This design was run with modified .lib files in place of the original ASAP7 PDK's. Gate delays, capacitances and power were changed (see the excerpt below), so these are not the results of the original ASAP7. The PDK's .lef, .gds and wire RC files are unchanged.

## config.mk

```make
export PLATFORM = asap7
export DESIGN_NAME = pwm_cmp_bank
export DESIGN_NICKNAME = d
export VERILOG_FILES = /design/src/rtl/pwm_pkg.sv /design/src/rtl/pwm_cmp_cell.sv /design/src/rtl/pwm_cmp_bank.sv
export SDC_FILE = /design/constraint.sdc
export NUM_CORES = 1
export LEC_CHECK = 0
export BC_NLDM_LIB_FILES = /design/modified/asap7sc7p5t_AO_RVT_FF_nldm_211120.lib /design/modified/asap7sc7p5t_INVBUF_RVT_FF_nldm_220122.lib /design/modified/asap7sc7p5t_OA_RVT_FF_nldm_211120.lib /design/modified/asap7sc7p5t_SIMPLE_RVT_FF_nldm_211120.lib /design/modified/asap7sc7p5t_SEQ_RVT_FF_nldm_220123.lib
export BUFFER_PORTS_ARGS = -buffer_cell BUFx2_ASAP7_75t_R
export CORE_MARGIN = 1
export CORE_UTILIZATION = 40
export CORNER = BC
export CTS_CLUSTER_SIZE = 30
export DETAILED_ROUTE_END_ITERATION = 8
export PLACE_DENSITY = 0.59
export SLEW_MARGIN = 20
export SYNTH_ARGS = -nofsm -noshare
export SYNTH_HDL_FRONTEND = slang
export SYNTH_SLANG_ARGS = --single-unit
```

## constraint.sdc

```tcl
# times in ps, capacitances in fF
create_clock -name clk -period 205 [get_ports clk]
set_input_delay 20.5 -clock clk [delete_from_list [all_inputs] [get_ports clk]]
set_output_delay 20.5 -clock clk [all_outputs]
set_load 1 [all_outputs]
```

## src/rtl/pwm_pkg.sv

```systemverilog
// Shared defaults and output-mode encoding for the PWM compare bank.
package pwm_pkg;

   localparam int N_DEF  = 7;
   localparam int CH_DEF = 4;

   typedef enum logic {
      MODE_LEVEL  = 1'b0,
      MODE_TOGGLE = 1'b1
   } pwm_mode_e;

endpackage

```

## src/rtl/pwm_cmp_cell.sv

```systemverilog
// One compare channel: shadow/active duty, match pulse and PWM output.
module pwm_cmp_cell
   import pwm_pkg::*;
#(
   parameter int N = N_DEF
) (
   input  logic         clk_i,
   input  logic         rst_i,
   input  logic         en_i,
   input  logic         load_i,
   input  pwm_mode_e    mode_i,
   input  logic [N-1:0] cnt_i,
   input  logic         wr_i,
   input  logic [N-1:0] wr_duty_i,
   output logic         match_o,
   output logic         pwm_o
);

   logic [N-1:0] sh_q, sh_d;
   logic [N-1:0] act_q, act_d;
   logic         match_q, match_d;
   logic         pwm_q, pwm_d;
   logic         hit;

   assign hit = (cnt_i == act_q);

   always_comb begin
      sh_d    = wr_i ? wr_duty_i : sh_q;
      act_d   = act_q;
      match_d = 1'b0;
      pwm_d   = pwm_q;
      if (en_i) begin
         match_d = hit;
         unique case (mode_i)
            MODE_LEVEL:  pwm_d = (cnt_i < act_q);
            MODE_TOGGLE: pwm_d = pwm_q ^ hit;
         endcase
         // a write landing on the load edge goes straight to active
         if (load_i) act_d = sh_d;
      end
   end

   always_ff @(posedge clk_i or posedge rst_i) begin
      if (rst_i) begin
         sh_q    <= '0;
         act_q   <= '0;
         match_q <= 1'b0;
         pwm_q   <= 1'b0;
      end else begin
         sh_q    <= sh_d;
         act_q   <= act_d;
         match_q <= match_d;
         pwm_q   <= pwm_d;
      end
   end

   assign match_o = match_q;
   assign pwm_o   = pwm_q;

endmodule

```

## src/rtl/pwm_cmp_bank.sv

```systemverilog
// Shared period counter, wrap pulse, mode latch and duty-write decode.
module pwm_cmp_bank
   import pwm_pkg::*;
#(
   parameter  int N  = N_DEF,
   parameter  int CH = CH_DEF,
   localparam int WW = (CH > 1) ? $clog2(CH) : 1
) (
   input  logic          clk,
   input  logic          rst,
   input  logic          en,
   input  logic          mode,
   input  logic [N-1:0]  period,
   input  logic          wr_en,
   input  logic [WW-1:0] wr_ch,
   input  logic [N-1:0]  wr_duty,
   output logic [N-1:0]  cnt,
   output logic          wrap,
   output logic [CH-1:0] match,
   output logic [CH-1:0] pwm_out
);

   logic [N-1:0]  cnt_q, cnt_d;
   pwm_mode_e     mode_q, mode_d;
   logic          wrap_q;
   logic          at_end;
   logic          load;
   logic [CH-1:0] wr_hit;

   assign at_end = (cnt_q == period);
   assign load   = en & at_end;

   always_comb begin
      cnt_d  = cnt_q;
      mode_d = mode_q;
      if (en) begin
         // >= also recovers when period drops below the running count
         cnt_d = (cnt_q >= period) ? '0 : cnt_q + 1'b1;
         if (at_end) mode_d = pwm_mode_e'(mode);
      end
   end

   always_comb begin
      wr_hit = '0;
      for (int i = 0; i < CH; i++) begin
         if (wr_en && (wr_ch == WW'(i))) wr_hit[i] = 1'b1;
      end
   end

   always_ff @(posedge clk or posedge rst) begin
      if (rst) begin
         cnt_q  <= '0;
         mode_q <= MODE_LEVEL;
         wrap_q <= 1'b0;
      end else begin
         cnt_q  <= cnt_d;
         mode_q <= mode_d;
         wrap_q <= load;
      end
   end

   for (genvar g = 0; g < CH; g++) begin : g_cell
      pwm_cmp_cell #(
         .N(N)
      ) u_cell (
         .clk_i     (clk),
         .rst_i     (rst),
         .en_i      (en),
         .load_i    (load),
         .mode_i    (mode_q),
         .cnt_i     (cnt_q),
         .wr_i      (wr_hit[g]),
         .wr_duty_i (wr_duty),
         .match_o   (match[g]),
         .pwm_o     (pwm_out[g])
      );
   end

   assign cnt  = cnt_q;
   assign wrap = wrap_q;

endmodule

```

## asap7_excerpts/config.mk

```make
# From asap7/config.mk (excerpt)
# The design's config.mk overrides what is set with ?=.
export DONT_USE_CELLS          = *x1p*_ASAP7* *xp*_ASAP7*
export DONT_USE_CELLS          += SDF* ICG*
export IO_PLACER_H             ?= M4
export IO_PLACER_V             ?= M5
export MIN_ROUTING_LAYER       ?= M2
export MIN_CLK_ROUTING_LAYER   ?= M4
export MAX_ROUTING_LAYER       ?= M7
```

## asap7_excerpts/tech.lef

```lef
# From asap7/lef/asap7_tech_1x_201209.lef (excerpt)
LAYER M1
  TYPE ROUTING ;
  DIRECTION VERTICAL ;
  PITCH 0.036 ;
  WIDTH 0.018 ;
END M1
LAYER M2
  TYPE ROUTING ;
  DIRECTION HORIZONTAL ;
  WIDTH 0.018 ;
  PITCH 0.045 0.036 ;
END M2
LAYER M3
  TYPE ROUTING ;
  DIRECTION VERTICAL ;
  PITCH 0.036 ;
  WIDTH 0.018 ;
END M3
LAYER M4
  TYPE ROUTING ;
  DIRECTION HORIZONTAL ;
  PITCH 0.048 ;
  WIDTH 0.024 ;
END M4
LAYER M5
  TYPE ROUTING ;
  DIRECTION VERTICAL ;
  PITCH 0.048 ;
  WIDTH 0.024 ;
END M5
LAYER M6
  TYPE ROUTING ;
  DIRECTION HORIZONTAL ;
  PITCH 0.064 ;
  WIDTH 0.032 ;
END M6
LAYER M7
  TYPE ROUTING ;
  DIRECTION VERTICAL ;
  PITCH 0.064 ;
  WIDTH 0.032 ;
  TYPE ROUTING ;
  DIRECTION VERTICAL ;
END M7
# From asap7/lef/asap7sc7p5t_28_R_1x_220121a.lef (excerpt)
SITE asap7sc7p5t
  CLASS CORE ;
  SIZE 0.054 BY 0.270 ;
END asap7sc7p5t
```

## asap7_excerpts/setRC.tcl

```tcl
# From asap7/setRC.tcl (excerpt)
# Resistance in kohm and capacitance in fF, per um of wire. Final timing uses extracted values instead.
set_layer_rc -layer M2 -resistance 4.62311E-02 -capacitance 1.84542E-01
set_layer_rc -layer M3 -resistance 3.63251E-02 -capacitance 1.53955E-01
set_layer_rc -layer M4 -resistance 2.03083E-02 -capacitance 1.89434E-01
set_layer_rc -layer M5 -resistance 1.93005E-02 -capacitance 1.71593E-01
set_layer_rc -layer M6 -resistance 1.18619E-02 -capacitance 1.76146E-01
set_layer_rc -layer M7 -resistance 1.25311E-02 -capacitance 1.47030E-01
set_wire_rc -signal -resistance 3.23151E-02 -capacitance 1.73323E-01
set_wire_rc -clock -resistance 5.13971E-02 -capacitance 1.44549E-01
```

## asap7_excerpts/modified/cells.lib

```liberty
/* modified .lib: these are not the original PDK's values */
/* Excerpt of the modified library that the flow read. It holds, for a selection of cell families,
   the type with the most instances after synthesis of the first run. Some cells of the worst setup
   path after synthesis of the first run are included. Some of that path's arcs have their delay
   table, with only the index points near the path's slews and loads. Where several tables fit an
   arc's edges, the slowest sets its delay; tables that set no delay on this path are left out. The
   other tables are samples, cut to their first index points. Units and nominal conditions, the same
   in each file, are given once. Other cells, attributes and tables are omitted. */
/* /design/modified/asap7sc7p5t_AO_RVT_FF_nldm_211120.lib (modified) */
library (asap7sc7p5t_AO_RVT_FF_nldm_211120) {
  delay_model : table_lookup;
  capacitive_load_unit (1,ff);
  leakage_power_unit : "1pW";
  time_unit : "1ps";
  voltage_unit : "1V";
  input_threshold_pct_fall : 50;
  input_threshold_pct_rise : 50;
  nom_voltage : 0.77;
  output_threshold_pct_fall : 50;
  output_threshold_pct_rise : 50;
  slew_lower_threshold_pct_fall : 10;
  slew_lower_threshold_pct_rise : 10;
  slew_upper_threshold_pct_fall : 90;
  slew_upper_threshold_pct_rise : 90;
  lu_table_template (delay_template_7x7_x1) {
    variable_1 : input_net_transition;
    variable_2 : total_output_net_capacitance;
  }
  power_lut_template (power_template_7x7_x1) {
    variable_1 : input_transition_time;
    variable_2 : total_output_net_capacitance;
  }
  cell (AO21x1_ASAP7_75t_R) {
    area : 0.08748;
    leakage_power () {
      value : 91.8569;
    }
    pin (Y) {
      direction : output;
      function : "(A1 * A2) + (B)";
      timing () {
        related_pin : "A1";
        timing_sense : positive_unate;
        timing_type : combinational;
        cell_rise (delay_template_7x7_x1) {
          index_1 ("5, 10, 20");
          index_2 ("0.72, 1.44, 2.88");
          values ( \
            "9.22912, 10.9317, 13.9813", \
            "9.88627, 11.5916, 14.6372", \
            "10.9743, 12.7109, 15.7888" \
          );
        }
      }
      internal_power () {
        related_pin : "B";
        when : "(!A1 * !A2)";
        rise_power (power_template_7x7_x1) {
          index_1 ("5, 10");
          index_2 ("0.72, 1.44, 2.88");
          values ( \
            "0.206775, 0.216502, 0.224938", \
            "0.196846, 0.204851, 0.213582" \
          );
        }
      }
    }
    pin (A1) {
      direction : input;
      capacitance : 0.496006;
    }
    pin (A2) {
      direction : input;
      capacitance : 0.507338;
    }
    pin (B) {
      direction : input;
      capacitance : 0.50757;
    }
  }
}
/* /design/modified/asap7sc7p5t_INVBUF_RVT_FF_nldm_220122.lib (modified) */
library (asap7sc7p5t_INVBUF_RVT_FF_nldm_211120) {
  lu_table_template (delay_template_7x7_x1) {
    variable_1 : input_net_transition;
    variable_2 : total_output_net_capacitance;
  }
  cell (BUFx2_ASAP7_75t_R) {
    area : 0.0729;
    leakage_power () {
      value : 106.114;
    }
    pin (Y) {
      direction : output;
      function : "A";
    }
    pin (A) {
      direction : input;
      capacitance : 0.542419;
    }
  }
  cell (BUFx6f_ASAP7_75t_R) {
    area : 0.1458;
    pin (Y) {
      direction : output;
      function : "A";
      timing () {
        related_pin : "A";
        timing_sense : positive_unate;
        timing_type : combinational;
        cell_fall (delay_template_7x7_x1) {
          index_1 ("5, 10, 20");
          index_2 ("11.52, 23.04");
          values ( \
            "15.713, 20.4777", \
            "17.3901, 22.1452", \
            "20.3791, 25.1315" \
          );
        }
      }
    }
    pin (A) {
      direction : input;
      capacitance : 1.25317;
    }
  }
  cell (INVx1_ASAP7_75t_R) {
    area : 0.04374;
    leakage_power () {
      value : 37.1825;
    }
    pin (Y) {
      direction : output;
      function : "!A";
      timing () {
        related_pin : "A";
        timing_sense : negative_unate;
        timing_type : combinational;
        cell_rise (delay_template_7x7_x1) {
          index_1 ("5, 10, 20");
          index_2 ("0.72, 1.44, 2.88");
          values ( \
            "3.34624, 4.6186, 7.11009", \
            "4.2985, 5.70207, 8.18233", \
            "5.64612, 7.51049, 10.4483" \
          );
        }
      }
    }
    pin (A) {
      direction : input;
      capacitance : 0.615344;
    }
  }
}
/* /design/modified/asap7sc7p5t_OA_RVT_FF_nldm_211120.lib (modified) */
library (asap7sc7p5t_OA_RVT_FF_nldm_211120) {
  lu_table_template (delay_template_7x7_x1) {
    variable_1 : input_net_transition;
    variable_2 : total_output_net_capacitance;
  }
  power_lut_template (power_template_7x7_x1) {
    variable_1 : input_transition_time;
    variable_2 : total_output_net_capacitance;
  }
  cell (OA21x2_ASAP7_75t_R) {
    area : 0.10206;
    leakage_power () {
      value : 242.706;
    }
    pin (Y) {
      direction : output;
      function : "(A1 * B) + (A2 * B)";
      timing () {
        related_pin : "B";
        timing_sense : positive_unate;
        timing_type : combinational;
        when : "(A1 * !A2)";
        cell_rise (delay_template_7x7_x1) {
          index_1 ("5, 10, 20");
          index_2 ("1.44, 2.88");
          values ( \
            "15.4096, 17.8329", \
            "16.2818, 18.7036", \
            "17.985, 20.4034" \
          );
        }
      }
      internal_power () {
        related_pin : "B";
        when : "(!A1 * A2)";
        rise_power (power_template_7x7_x1) {
          index_1 ("5, 10");
          index_2 ("1.44, 2.88");
          values ( \
            "0.355971, 0.372445", \
            "0.346298, 0.361678" \
          );
        }
      }
    }
    pin (A1) {
      direction : input;
      capacitance : 0.649275;
    }
    pin (A2) {
      direction : input;
      capacitance : 0.680915;
    }
    pin (B) {
      direction : input;
      capacitance : 0.668137;
    }
  }
}
/* /design/modified/asap7sc7p5t_SIMPLE_RVT_FF_nldm_211120.lib (modified) */
library (asap7sc7p5t_SIMPLE_RVT_FF_nldm_250407) {
  lu_table_template (delay_template_7x7) {
    variable_1 : input_net_transition;
    variable_2 : total_output_net_capacitance;
  }
  cell (AND2x2_ASAP7_75t_R) {
    area : 0.08748;
    cell_leakage_power : 168.157;
    leakage_power () {
      value : 168.157;
    }
    pin (Y) {
      direction : output;
      function : "(A * B)";
      timing () {
        related_pin : "A";
        timing_sense : positive_unate;
        timing_type : combinational;
        cell_rise (delay_template_7x7) {
          index_1 ("5, 10, 20");
          index_2 ("1.44, 2.88, 5.76");
          values ( \
            "10.9948, 12.8775, 16.1251", \
            "11.7287, 13.6096, 16.8529", \
            "13.0384, 14.9293, 18.1822" \
          );
        }
      }
    }
    pin (A) {
      direction : input;
      capacitance : 0.582493;
    }
    pin (B) {
      direction : input;
      capacitance : 0.594321;
    }
  }
  cell (MAJx2_ASAP7_75t_R) {
    area : 0.13122;
    cell_leakage_power : 239.613;
    leakage_power () {
      value : 239.613;
    }
    pin (Y) {
      direction : output;
      function : "(A * B) + (A * C) + (B * C)";
      timing () {
        related_pin : "A";
        timing_sense : positive_unate;
        timing_type : combinational;
        cell_rise (delay_template_7x7) {
          index_1 ("5, 10, 20");
          index_2 ("1.44, 2.88");
          values ( \
            "14.7363, 17.0162", \
            "16.0171, 18.2934", \
            "18.5506, 20.8202" \
          );
        }
      }
    }
    pin (A) {
      direction : input;
      capacitance : 0.640286;
    }
    pin (B) {
      direction : input;
      capacitance : 1.21318;
    }
    pin (C) {
      direction : input;
      capacitance : 1.04475;
    }
  }
  cell (NAND2x1_ASAP7_75t_R) {
    area : 0.08748;
    cell_leakage_power : 152.618;
    leakage_power () {
      value : 152.618;
    }
    pin (Y) {
      direction : output;
      function : "(!A) + (!B)";
      timing () {
        related_pin : "B";
        timing_sense : negative_unate;
        timing_type : combinational;
        cell_rise (delay_template_7x7) {
          index_1 ("5, 10");
          index_2 ("0.72, 1.44, 2.88");
          values ( \
            "6.16731, 8.22897, 12.1544", \
            "7.72583, 9.81723, 13.7513" \
          );
        }
      }
    }
    pin (A) {
      direction : input;
      capacitance : 0.884764;
    }
    pin (B) {
      direction : input;
      capacitance : 0.886051;
    }
  }
  cell (NOR2x1_ASAP7_75t_R) {
    area : 0.08748;
    cell_leakage_power : 59.6348;
    leakage_power () {
      value : 59.6348;
    }
    pin (Y) {
      direction : output;
      function : "(!A * !B)";
      timing () {
        related_pin : "A";
        timing_sense : negative_unate;
        timing_type : combinational;
        cell_rise (delay_template_7x7) {
          index_1 ("5, 10");
          index_2 ("0.72, 1.44");
          values ( \
            "6.6585, 8.51233", \
            "7.85451, 9.76751" \
          );
        }
      }
    }
    pin (A) {
      direction : input;
      capacitance : 0.827974;
    }
    pin (B) {
      direction : input;
      capacitance : 0.839184;
    }
  }
  cell (OR2x6_ASAP7_75t_R) {
    area : 0.17496;
    pin (Y) {
      direction : output;
      function : "(A) + (B)";
      timing () {
        related_pin : "A";
        timing_sense : positive_unate;
        timing_type : combinational;
        cell_rise (delay_template_7x7) {
          index_1 ("5, 10");
          index_2 ("2.88, 5.76, 11.52");
          values ( \
            "11.9422, 13.4663, 16.0265", \
            "13.1951, 14.7159, 17.279" \
          );
        }
      }
    }
    pin (A) {
      direction : input;
      capacitance : 1.00166;
    }
    pin (B) {
      direction : input;
      capacitance : 0.997389;
    }
  }
  cell (OR3x1_ASAP7_75t_R) {
    area : 0.08748;
    cell_leakage_power : 104.114;
    leakage_power () {
      value : 104.114;
    }
    pin (Y) {
      direction : output;
      function : "(A) + (B) + (C)";
    }
    pin (A) {
      direction : input;
      capacitance : 0.588326;
    }
    pin (B) {
      direction : input;
      capacitance : 0.551868;
    }
    pin (C) {
      direction : input;
      capacitance : 0.581641;
    }
  }
  cell (TIEHIx1_ASAP7_75t_R) {
    area : 0.04374;
    cell_leakage_power : 1.86807;
    leakage_power () {
      value : 1.86807;
    }
    pin (H) {
      direction : output;
      function : "1";
    }
  }
  cell (XNOR2x2_ASAP7_75t_R) {
    area : 0.16038;
    cell_leakage_power : 168.258;
    leakage_power () {
      value : 168.258;
    }
    pin (Y) {
      direction : output;
      function : "(A * B) + (!A * !B)";
      timing () {
        related_pin : "A";
        timing_sense : non_unate;
        timing_type : combinational;
        cell_rise (delay_template_7x7) {
          index_1 ("5, 10");
          index_2 ("1.44, 2.88, 5.76");
          values ( \
            "17.2103, 19.0922, 22.471", \
            "18.1693, 20.0557, 23.4311" \
          );
        }
      }
    }
    pin (A) {
      direction : input;
      capacitance : 0.952371;
    }
    pin (B) {
      direction : input;
      capacitance : 0.892619;
    }
  }
}
/* /design/modified/asap7sc7p5t_SEQ_RVT_FF_nldm_220123.lib (modified) */
library (asap7sc7p5t_SEQ_RVT_FF_nldm_220123) {
  lu_table_template (delay_template_7x7) {
    variable_1 : input_net_transition;
    variable_2 : total_output_net_capacitance;
  }
  power_lut_template (passive_power_template_7x1) {
    variable_1 : input_transition_time;
  }
  cell (DFFASRHQNx1_ASAP7_75t_R) {
    area : 0.37908;
    leakage_power () {
      value : 242.152;
    }
    pin (QN) {
      direction : output;
      function : "IQN";
      timing () {
        related_pin : "CLK";
        timing_sense : non_unate;
        timing_type : rising_edge;
        cell_rise (delay_template_7x7) {
          index_1 ("5, 10");
          index_2 ("0.72, 1.44, 2.88");
          values ( \
            "34.7273, 38.0473, 43.5271", \
            "36.1515, 39.4809, 44.9634" \
          );
        }
      }
    }
    pin (CLK) {
      direction : input;
      capacitance : 0.513215;
      internal_power () {
        when : "(!D * !RESETN * !SETN * !QN)";
        rise_power (passive_power_template_7x1) {
          index_1 ("5, 10, 20");
          values ( \
            "0.438195, 0.431855, 0.425713" \
          );
        }
      }
    }
    pin (D) {
      direction : input;
      capacitance : 0.635898;
    }
    pin (RESETN) {
      direction : input;
      capacitance : 0.818967;
    }
    pin (SETN) {
      direction : input;
      capacitance : 1.18775;
    }
    ff (IQN,IQNN) {
      clear : "!SETN";
      clocked_on : "CLK";
      next_state : "!D";
      preset : "!RESETN";
    }
  }
}
```

(results with the modified .lib)
The excerpt's cells in the synthesized netlist of the first run
{"cell": "DFFASRHQNx1", "count": 73, "area_um2": 27.673}
{"cell": "BUFx2", "count": 45, "area_um2": 3.280}
{"cell": "AO21x1", "count": 42, "area_um2": 3.674}
{"cell": "NOR2x1", "count": 41, "area_um2": 3.587}
{"cell": "NAND2x1", "count": 39, "area_um2": 3.412}
{"cell": "OA21x2", "count": 38, "area_um2": 3.878}
{"cell": "INVx1", "count": 25, "area_um2": 1.094}
{"cell": "XNOR2x2", "count": 22, "area_um2": 3.528}
{"cell": "AND2x2", "count": 13, "area_um2": 1.137}
{"cell": "MAJx2", "count": 10, "area_um2": 1.312}
{"cell": "OR3x1", "count": 10, "area_um2": 0.875}
{"cell": "BUFx6f", "count": 2, "area_um2": 0.292}
{"cell": "OR2x6", "count": 1, "area_um2": 0.175}
{"cell": "TIEHIx1", "count": 1, "area_um2": 0.044}
{"cell": "types not in the excerpt (17)", "count": 66, "area_um2": 8.077}
{"cell": "all cells", "count": 428, "area_um2": 62.038}

Slew, load and delay along the worst setup path after synthesis of the first run
No wires, ideal clock.
{"block": "synth_launch", "path_type": "register to register", "launch_clk_at_ps": 0.0}
{"cell": "DFFASRHQNx1", "pins": "CLK -> QN", "edge_in_out": "rise -> rise", "input_slew_ps": 0.0, "fanout": 1, "load_cap_fF": 1.25, "cell_delay_ps": 35.8}
{"cell": "BUFx6f", "pins": "A -> Y", "edge_in_out": "rise -> rise", "input_slew_ps": 16.1, "fanout": 8, "load_cap_fF": 6.52, "cell_delay_ps": 16.1}
{"cell": "OR2x6", "pins": "A -> Y", "edge_in_out": "rise -> rise", "input_slew_ps": 9.9, "fanout": 2, "load_cap_fF": 1.94, "cell_delay_ps": 12.7}
{"cell": "OAI21x1", "pins": "B -> Y", "edge_in_out": "rise -> fall", "input_slew_ps": 5.4, "fanout": 1, "load_cap_fF": 0.51, "cell_delay_ps": 5.8}
{"cell": "OR5x1", "pins": "E -> Y", "edge_in_out": "fall -> fall", "input_slew_ps": 6.7, "fanout": 1, "load_cap_fF": 0.58, "cell_delay_ps": 25.3}
{"cell": "OR3x1", "pins": "C -> Y", "edge_in_out": "fall -> fall", "input_slew_ps": 8.6, "fanout": 1, "load_cap_fF": 1.25, "cell_delay_ps": 18.0}
{"cell": "BUFx6f", "pins": "A -> Y", "edge_in_out": "fall -> fall", "input_slew_ps": 9.0, "fanout": 10, "load_cap_fF": 11.88, "cell_delay_ps": 17.2}
{"cell": "BUFx12f", "pins": "A -> Y", "edge_in_out": "fall -> fall", "input_slew_ps": 13.2, "fanout": 10, "load_cap_fF": 8.86, "cell_delay_ps": 15.5}
{"cell": "NAND2x1", "pins": "B -> Y", "edge_in_out": "fall -> rise", "input_slew_ps": 8.0, "fanout": 1, "load_cap_fF": 0.67, "cell_delay_ps": 6.9}
{"cell": "OA21x2", "pins": "B -> Y", "edge_in_out": "rise -> rise", "input_slew_ps": 14.0, "fanout": 1, "load_cap_fF": 0.64, "cell_delay_ps": 15.6}
{"block": "synth_path_end", "t_arrival_ps": 168.8, "required_time_ps": 191.3, "setup_slack_ps": 22.5}

(results with the modified .lib)
==> flow_summary.yaml, run 1 <==
global_routing:
  use_m4: 0.0179
  grt.m2_usage: 0.160
  use_m3: 0.130
  overflow: 0
  grt_pass1_wl_mm: 1.77
  first_global_vias: 3494
  grt_max_degree: 39
  grtUsageTotal: 0.0671
  busiest_layer: "M2"
power_and_ir_drop:
  leakagePower_uw: 0.0539
  power_density_nw_per_um2: 44500
  ir_worst_vdd_mv: 8.01
  total_power_uw: 3130
timing:
  rsz0062_at_grt: "false"
  worstMarginPinSlew_ps: 72.7
  slew-limit-headroom: 0.773
  fin_tns_setup_ps: 0
  fin_crit_sh: 0.969
  drv_slew: 0
  finalHoldViolCount: 0
  finalClockSkew_ps: 3.37
  period_needed_ps: 199
  fmax_mhz: 5030
  setup_viol: 0
routing:
  vias_per_cell: 6.14
  drcViolationCount: 0
  wl_per_cell_um: 1.78
  wl_m3_um: 533
  totalWireLength_mm: 1.10
  num_vias: 3792
  m4_length_um: 70
  drtIter0Drc: 66
  drt.antenna.violating_nets: 0
  drt-pass1-iter-count: 4
  wl_m2_um: 473
critical_path:
  critPathMaxStageDelay_ps: 51
  crit_type: "flip-flop to flip-flop"
  regToRegSetupSlack_ps: 6
  end_kind: "flip-flop"
  path_cells: "AO22x1 > OR5x1 > OR3x1 > BUFx6f > NAND2x1 > OA21x2"
  arrival_ps: 232
  r2r_end: "g_cell[1].u_cell.act_q[3]"
  critPathLaunchType: "flip-flop"
  ff2ff_path_depth: 6
  rr_startpoint: "cnt[1]"
  cp_max_fo: 38
  crit_required_ps: 238
  cp_slowest_cell: "DFFASRHQNx1"
die:
  fp.dieH_um: 14.5
  rows: 45
  fp.dieArea_um2: 209
  core_area_um2: 151
  die_w_um: 14.5
  start_util: 0.411
  io_pins: 37
yosys:
  yosys_register_bits: 73
  yosysWarnings: 1
  synthTopCellsByCount: "DFFASRHQNx1 (73), BUFx2 (45), AO21x1 (42)"
  synth_most_common_cell: "DFFASRHQNx1"
  synth_comb_area_leader: "simple AND/OR/NAND/NOR gates"
  synth.area.top_cells: "DFFASRHQNx1 (45%), OA21x2 (6.3%), AO21x1 (5.9%), NOR2x1 (5.8%), XNOR2x2 (5.7%)"
  synthCells: 428
  synth_compound_area_frac: 0.159
  synth_ff_type: "DFFASRHQNx1"
  syn_area_um2: 62.0
  synth_area_leader_cell: "DFFASRHQNx1"
  yosysSeqAreaShare: 0.446
  synth-xor-area-share: 0.0830
  yosys.area_share.simple: 0.194
  synthArstFlopShare: 1.00
  synth_top_area_frac: 0.446
  synth_cell_types: 31
  avgSynthCellArea_um2: 0.145
  synth_adder_area_share: 0.0212
layout:
  layout.nets: 544
  fillers: 764
  syn_to_final_growth_pct: 13.6
  diodes: 0
  drive_gt1_frac: 0.366
clock_network:
  htreeDepth: 3
  clockBufferDepth: 2
  cts_sinks: 73
  insertion_delay_ps: 47
  cts_buffers: 9
  cts_tree: "done"
  cts_setup_buffers: 0
  path_clk_slew_ps: 19
  clk_root_buffer_cell: "BUFx4"
run_status:
  status: "finished clean"
hold_path:
  hp-start: "en"
  hp-class: "primary input to flip-flop"
  min_path_cells: 2
  holdPathEnd: "g_cell[1].u_cell.match_o"
place:
  portBuffers: 36
  hpwlAfterDp_um: 847
  gp_congestion: 0.568
job:
  maxCapViolations: 0
## how the worst max path moves through the flow
stage | start | end | slack (ps) | cells after the start
2_1_floorplan | cnt[2] | g_cell[1].u_cell.act_q[4] | 22 | 9
3_3_place_gp | cnt[2] | g_cell[2].u_cell.act_q[5] | 20 | 7
3_5_place_dp | cnt[2] | g_cell[1].u_cell.act_q[5] | 18 | 7
4_1_cts | cnt[2] | g_cell[1].u_cell.act_q[5] | 13 | 7
5_1_grt | cnt[2] | g_cell[3].u_cell.act_q[5] | 4 | 7
6_report | cnt[1] | g_cell[1].u_cell.act_q[3] | 6 | 6
## flip-flops by register name, indices dropped and copies added (netlist names)
signal                 cells
g_cell.u_cell.sh_q        28
cnt                        7
g_cell.u_cell.act_q       28
wrap                       1
g_cell.u_cell.pwm_o        4
g_cell.u_cell.match_o      4
mode_q                     1
## metal layers
metal | share of wire | up-vias
M7 | 0 | -
M6 | 0 | 0
M5 | 0.023 | 0
M4 | 0.063 | 28
M3 | 0.48 | 150
M2 | 0.43 | 2130
M1 | - | 1484
## repair_timing
item,4_1_cts,5_1_grt
endpoints found under the hold margin,37,0
setup endpoints to repair,0,0
hold buffers,17,0
gates resized for setup,0,0
## report_power, final
| group | total, uW | switching [uW] | internal (uW) |
|---|---|---|---|
| clock network | 660 | 197 | 462 |
| logic | 1400 | 435 | 961 |
| registers | 1080 | 148 | 928 |
| total | 3130 | 781 | 2350 |
## final cells by class
type | count | area, um2 | area share
Multi-Input combinational cell | 273 | 28.4 | 0.403
Sequential cell | 73 | 27.7 | 0.393
Timing Repair Buffer | 66 | 5.12 | 0.0726
Tie cell | 73 | 3.19 | 0.0453
Tap cell | 90 | 2.62 | 0.0373
Clock buffer | 14 | 2.06 | 0.0292
Inverter | 27 | 1.21 | 0.0172
Clock inverter | 2 | 0.175 | 0.00248
## through the flow
step                utilization  hold slack (ps)  setup slack [ps]  instance area [um2]  std cells
floorplan                     -             21.6              22.5                 65.2        500
global route              0.467             1.20              3.87                 70.5        618
global placement          0.444             29.2              20.5                 67.0        585
detailed placement        0.444             28.9              18.0                 67.0        585
CTS                       0.467            0.738              12.6                 70.5        618
finish                    0.467             2.33              6.30                 70.5        618
## cells by family after synthesis
kind of cell,after synthesis
buffers and inverters,81
DFF,73
adders and majority gates,10
AOI/OAI and AO/OA,99
xor gates and xnor gates,32
other,1
and+or+nand+nor,132
## placed cells by master, fill, tap and decap left out, types with 4 or more instances in the layout
| cell | n |
|---|---|
| BUFx3 | 11 |
| XOR2x2 | 9 |
| AO21x1 | 42 |
| AND3x1 | 7 |
| NOR2x1 | 41 |
| MAJx2 | 10 |
| AND2x2 | 13 |
| OR2x2 | 9 |
| OR3x1 | 10 |
| OA211x2 | 6 |
| OAI21x1 | 5 |
| AND4x1 | 7 |
| INVx1 | 25 |
| NAND2x1 | 39 |
| OA21x2 | 38 |
| AO22x1 | 4 |
| BUFx2 | 55 |
| BUFx4 | 9 |
| DFFASRHQNx1 | 73 |
| TIEHIx1 | 73 |
| XNOR2x2 | 22 |
## worst max-delay path, delay by kind of cell, from the launching register on
kind                   cells  cell delay [ps]
and+or+nand+nor            3               63
AOI/OAI and AO/OA          2               34
buffers and inverters      1               24
DFF                        1               51
Power figures use the tool's default switching activity.
==> run 2: changes to the inputs <==
--- a/config.mk
+++ b/config.mk
@@ -9,2 +9,3 @@
 export BUFFER_PORTS_ARGS = -buffer_cell BUFx2_ASAP7_75t_R
+export CAP_MARGIN = 20
 export CORE_MARGIN = 1
==> constraint.sdc (replaced) <==
# times in ps, capacitances in fF
create_clock -name clk -period 205 [get_ports clk]
set_input_delay 10.25 -clock clk [delete_from_list [all_inputs] [get_ports clk]]
set_output_delay 10.25 -clock clk [all_outputs]
set_load 1 [all_outputs]
(results with the modified .lib)
==> run 2 against run 1 <==
  * Register-to-register slack better by 6 ps
  * Non-clock buffer count increased by 3
  * Sequential power hardly changed
  * Cell count grew 0.16%
  * Design area fell by 1.0%
  * Combinational power barely moved
  * Setup slack improved by 5.7 ps
  * Critical path type unchanged
==> flow_summary.yaml, run 2 (same netlist as run 1, synthesis figures left out) <==
place:
  hpwlAfterDp_um: 848
  portBuffers: 36
  dp_cells: 584
  pre_cts_ws_ps: 21.0
  gp_congestion: 0.564
routing:
  num_vias: 3823
  totalWireLength_mm: 1.11
  drt-pass1-iter-count: 2
  vias_per_cell: 6.18
  drcViolationCount: 0
  wl_per_cell_um: 1.79
  drt.antenna.violating_nets: 0
  drtIter0Drc: 62
clock_network:
  path_clk_slew_ps: 18
  cts_tree: "done"
  cts_sinks: 73
  htreeDepth: 3
  post_cts_resized: 0
  clk_root_buffer_cell: "BUFx4"
  cts_setup_buffers: 0
  cts_buffers: 9
  insertion_delay_ps: 46
  clockBufferDepth: 2
timing:
  fmax_mhz: 5180
  setup_viol: 0
  drv_slew: 0
  fin_crit_sh: 0.942
  rsz0062_at_grt: "false"
  fin_tns_setup_ps: 0
  finalHoldViolCount: 0
  finalClockSkew_ps: 3.23
  setup_slack_ps: 12.0
  period_needed_ps: 193
  slew-limit-headroom: 0.758
  worstMarginPinSlew_ps: 77.5
hold_path:
  hp-class: "primary input to flip-flop"
  hp-start: "wr_duty[0]"
layout:
  layout_common_cells: "DFFASRHQNx1 (73), TIEHIx1 (73), BUFx2 (60)"
  utilization: 0.462
  stdcell_count: 619
  diodes: 0
  drive_gt1_frac: 0.367
  syn_to_final_growth_pct: 12.4
  layout.nets: 547
critical_path:
  critPathLaunchType: "flip-flop"
  arrival_ps: 225
  end_kind: "flip-flop"
  rr_startpoint: "cnt[2]"
  regToRegSetupSlack_ps: 12
  cp_max_fo: 39
  crit_type: "flip-flop to flip-flop"
  crit_required_ps: 237
  startpoint: "cnt[2]"
run_status:
  status: "finished clean"
global_routing:
  grtUsageTotal: 0.0676
  overflow: 0
  first_global_vias: 3642
  grt_pass1_wl_mm: 1.79
  grt_max_degree: 40
die:
  core_area_um2: 151
  io_pins: 37
  rows: 45
  start_util: 0.411
  die_w_um: 14.5
  fp.dieArea_um2: 209
  fp.dieH_um: 14.5
power_and_ir_drop:
  leakagePower_uw: 0.0528
  power_density_nw_per_um2: 41800
  ir_worst_vdd_mv: 7.49
  total_power_uw: 2910
job:
  maxCapViolations: 0
## run 2: path summary, 6_finish.rpt
kind / cells after the start / endpoint
hold reg to reg: 2 / g_cell[1].u_cell.sh_q[6]
min in group asynchronous: 5 / g_cell[0].u_cell.sh_q[1]
max in group asynchronous: 5 / g_cell[1].u_cell.match_o
setup / recovery: 7 / g_cell[3].u_cell.act_q[6]
hold / removal: 4 / g_cell[1].u_cell.sh_q[0]
setup reg to reg: 7 / g_cell[3].u_cell.act_q[6]
## run 2: cell type report
type | instances | area [um2]
Inverter | 27 | 1.21
Tie cell | 73 | 3.19
Sequential cell | 73 | 27.7
Clock buffer | 14 | 1.37
Multi-Input combinational cell | 273 | 28.4
Timing Repair Buffer | 69 | 5.26
Fill cell | 790 | 81.2
Tap cell | 90 | 2.62
## run 2: worst max-delay path: stages, from the launching register on
cell and delay [ps]:
DFFASRHQNx1 43, BUFx3 21, AND2x2 13, OR3x1 17
OR3x1 21, BUFx6f 22, NAND2x1 15, OA21x2 16
## run 2: routing by layer
layer	global-route usage	up-vias	wire length, um
M3	0.134	169	546
M5	0.0226	0	27
M1	-	1488	-
M4	0.0157	25	73
M2	0.159	2141	464
M7	0	-	0
M6	0	0	0
## run 2: power breakdown
group	total, uW	internal (uW)	switching [uW]
clock network	432	257	175
registers	1080	930	145
logic	1400	964	440
## run 2: repair_timing
item | in CTS | in global routing
hold endpoints to repair | 70 | 0
setup endpoints to repair | 0 | 0
hold buffers | 21 | 0
## run 2: per-stage QoR
stage               instance area, um2  hold WS (ps)
floorplan                         65.2          11.3
global placement                  66.8          19.2
detailed placement                66.8          19.4
CTS                               69.7         0.461
global route                      69.7         0.477
finish                            69.7          1.89
==> run 3: changes to the inputs <==
--- a/config.mk
+++ b/config.mk
@@ -9,3 +9,5 @@
 export BUFFER_PORTS_ARGS = -buffer_cell BUFx2_ASAP7_75t_R
-export CAP_MARGIN = 20
+export CAP_MARGIN = 15
+export CELL_PAD_IN_SITES_DETAIL_PLACEMENT = 1
+export CELL_PAD_IN_SITES_GLOBAL_PLACEMENT = 1
 export CORE_MARGIN = 1
@@ -15,3 +17,3 @@
 export DETAILED_ROUTE_END_ITERATION = 8
-export PLACE_DENSITY = 0.59
+export PLACE_DENSITY = 0.69
 export SLEW_MARGIN = 20
==> constraint.sdc (replaced) <==
# times in ps, capacitances in fF
create_clock -name clk -period 205 [get_ports clk]
set_input_delay 41 -clock clk [delete_from_list [all_inputs] [get_ports clk]]
set_output_delay 41 -clock clk [all_outputs]
set_load 1 [all_outputs]
(results with the modified .lib)
==> run 3 against run 2 <==
  * Hold slack better by 6.4 ps
  * Sequential share of layout area rose by 0.62 points
  * Register-to-register slack better by 3 ps
  * Critical path depth shrank 4
  * Global-route usage up 0.53 points
  * Count of clock-buffer cells in the layout fell by 2
  * Largest power group unchanged
  * Design area fell by 1.5%
  * Combinational power hardly changed
  * Power up 0.26%
  * Largest cell class unchanged
  * Setup slack got worse by 3.1 ps
==> flow_summary.yaml, run 3 (same netlist as run 1, synthesis figures left out) <==
die:
  fp.dieH_um: 14.5
  die_w_um: 14.5
  start_util: 0.411
  io_pins: 37
  rows: 45
  core_area_um2: 151
  fp.dieArea_um2: 209
job:
  maxCapViolations: 0
power_and_ir_drop:
  power_frac_seq: 0.369
  power_frac_comb: 0.481
  switching_share: 0.268
  p_sw_uw: 782
  p_int_uw: 2140
  leakagePower_uw: 0.0525
  total_power_uw: 2920
  ir_worst_vdd_mv: 6.59
  power_density_nw_per_um2: 42500
  pwr-share-clk: 0.150
clock_network:
  cts_buffers: 9
  hold_buffers: 0
  cts_tree: "done"
  path_clk_slew_ps: 18
  clockBufferDepth: 2
  post_cts_resized: 0
  insertion_delay_ps: 46
  htreeDepth: 3
  clk_root_buffer_cell: "BUFx4"
  cts_sinks: 73
  cts_setup_buffers: 0
critical_path:
  arrival_ps: 155
  r2r_end: "g_cell[2].u_cell.act_q[5]"
  cp_max_fo: 6
  end_kind: "output port"
  crit_required_ps: 164
  ff2ff_path_depth: 6
  critPathLaunchType: "flip-flop"
  regToRegSetupSlack_ps: 15
  rr_startpoint: "cnt[1]"
  crit_type: "flip-flop to output port"
layout:
  seq_area_um2: 27.7
  syn_to_final_growth_pct: 10.7
  diodes: 0
  multi_input_area_um2: 28.4
  layout_common_cells: "DFFASRHQNx1 (73), TIEHIx1 (73), AO21x1 (42)"
  drive_gt1_frac: 0.346
  layout.nets: 529
  fillers: 938
routing:
  vias_per_cell: 6.36
  drtIter0Drc: 131
  m4_length_um: 64
  drcViolationCount: 0
  num_vias: 3826
  totalWireLength_mm: 1.19
  wl_m3_um: 602
  top_layer_used: "M5"
  wl_per_cell_um: 1.98
  drt.antenna.violating_nets: 0
  wl_m2_um: 484
  drt-pass1-iter-count: 3
place:
  gp_congestion: 0.567
  portBuffers: 36
  hpwlAfterDp_um: 909
global_routing:
  first_global_vias: 3578
  grt_max_degree: 74
  grtUsageTotal: 0.0729
  overflow: 0
  grt_pass1_wl_mm: 1.90
timing:
  holdWs_ps: 8.27
  period_needed_ps: 196
  slew-limit-headroom: 0.613
  rsz0062_at_grt: "false"
  setup_viol: 0
  fmax_mhz: 5100
  fin_crit_sh: 0.957
  fin_tns_setup_ps: 0
  drv_slew: 0
  worstMarginPinSlew_ps: 124
  finalClockSkew_ps: 2.80
  finalHoldViolCount: 0
hold_path:
  hp-start: "wr_duty[6]"
  hp-class: "primary input to flip-flop"
  holdPathEnd: "g_cell[1].u_cell.sh_q[6]"
  min_path_cells: 2
run_status:
  status: "finished clean"
==> run 3: changes by cell type in the layout (fill, tap and decap cells not counted) <==
cell    delta
BUFx2     -23
BUFx3      +1
BUFx6f     +2
INVx3      +2
INVx4      +1
==> run 3: final cells by class <==
cell class / instances / area share
clock buffer: 12 / 0.0178
clock inverter: 3 / 0.00340
inverter: 27 / 0.0176
multi-input combinational: 273 / 0.414
sequential: 73 / 0.403
tap: 90 / 0.0382
tie: 73 / 0.0465
timing repair buffer: 51 / 0.0599
==> run 3: power by group through the flow <==
| stage | Sequential, uW | Combinational (uW) | Clock, uW |
|---|---|---|---|
| after detailed placement | 1100 | 1410 | 0 |
| after global routing | 1090 | 1450 | 463 |
| after CTS | 1080 | 1410 | 446 |
| final | 1080 | 1400 | 438 |
| after global placement | 1090 | 1400 | 0 |
| after floorplan | 1060 | 1330 | 0 |
==> run 3: worst max path at each step <==
stage	start	end	slack [ps]
CTS	cnt[6]	cnt[6]	7
finish	cnt[6]	cnt[6]	9
global placement	period[2]	g_cell[2].u_cell.act_q[5]	15
detailed placement	period[2]	g_cell[1].u_cell.act_q[6]	13
global route	cnt[6]	cnt[6]	2
floorplan	cnt[2]	g_cell[1].u_cell.act_q[4]	22
==> run 3: metal layers <==
metal,global-route usage,vias to the layer above
M5,0.0287,0
M7,0,-
M1,-,1454
M4,0.0170,35
M2,0.163,2202
M3,0.148,135
M6,0,0
==> run 3: per-stage QoR <==
step	util	area (um2)	worst slack [ps]	cells
finish	0.455	68.7	8.88	602
global route	0.455	68.7	1.69	602
CTS	0.455	68.7	7.04	602
detailed placement	0.445	67.2	13.1	587
global placement	0.445	67.2	14.5	587
floorplan	-	65.2	22.5	500
==> run 3: critical path, cell delays in order (launching register included) <==
cell         delay [ps]
DFFASRHQNx1          49
BUFx3                23
INVx1                17
BUFx2                19
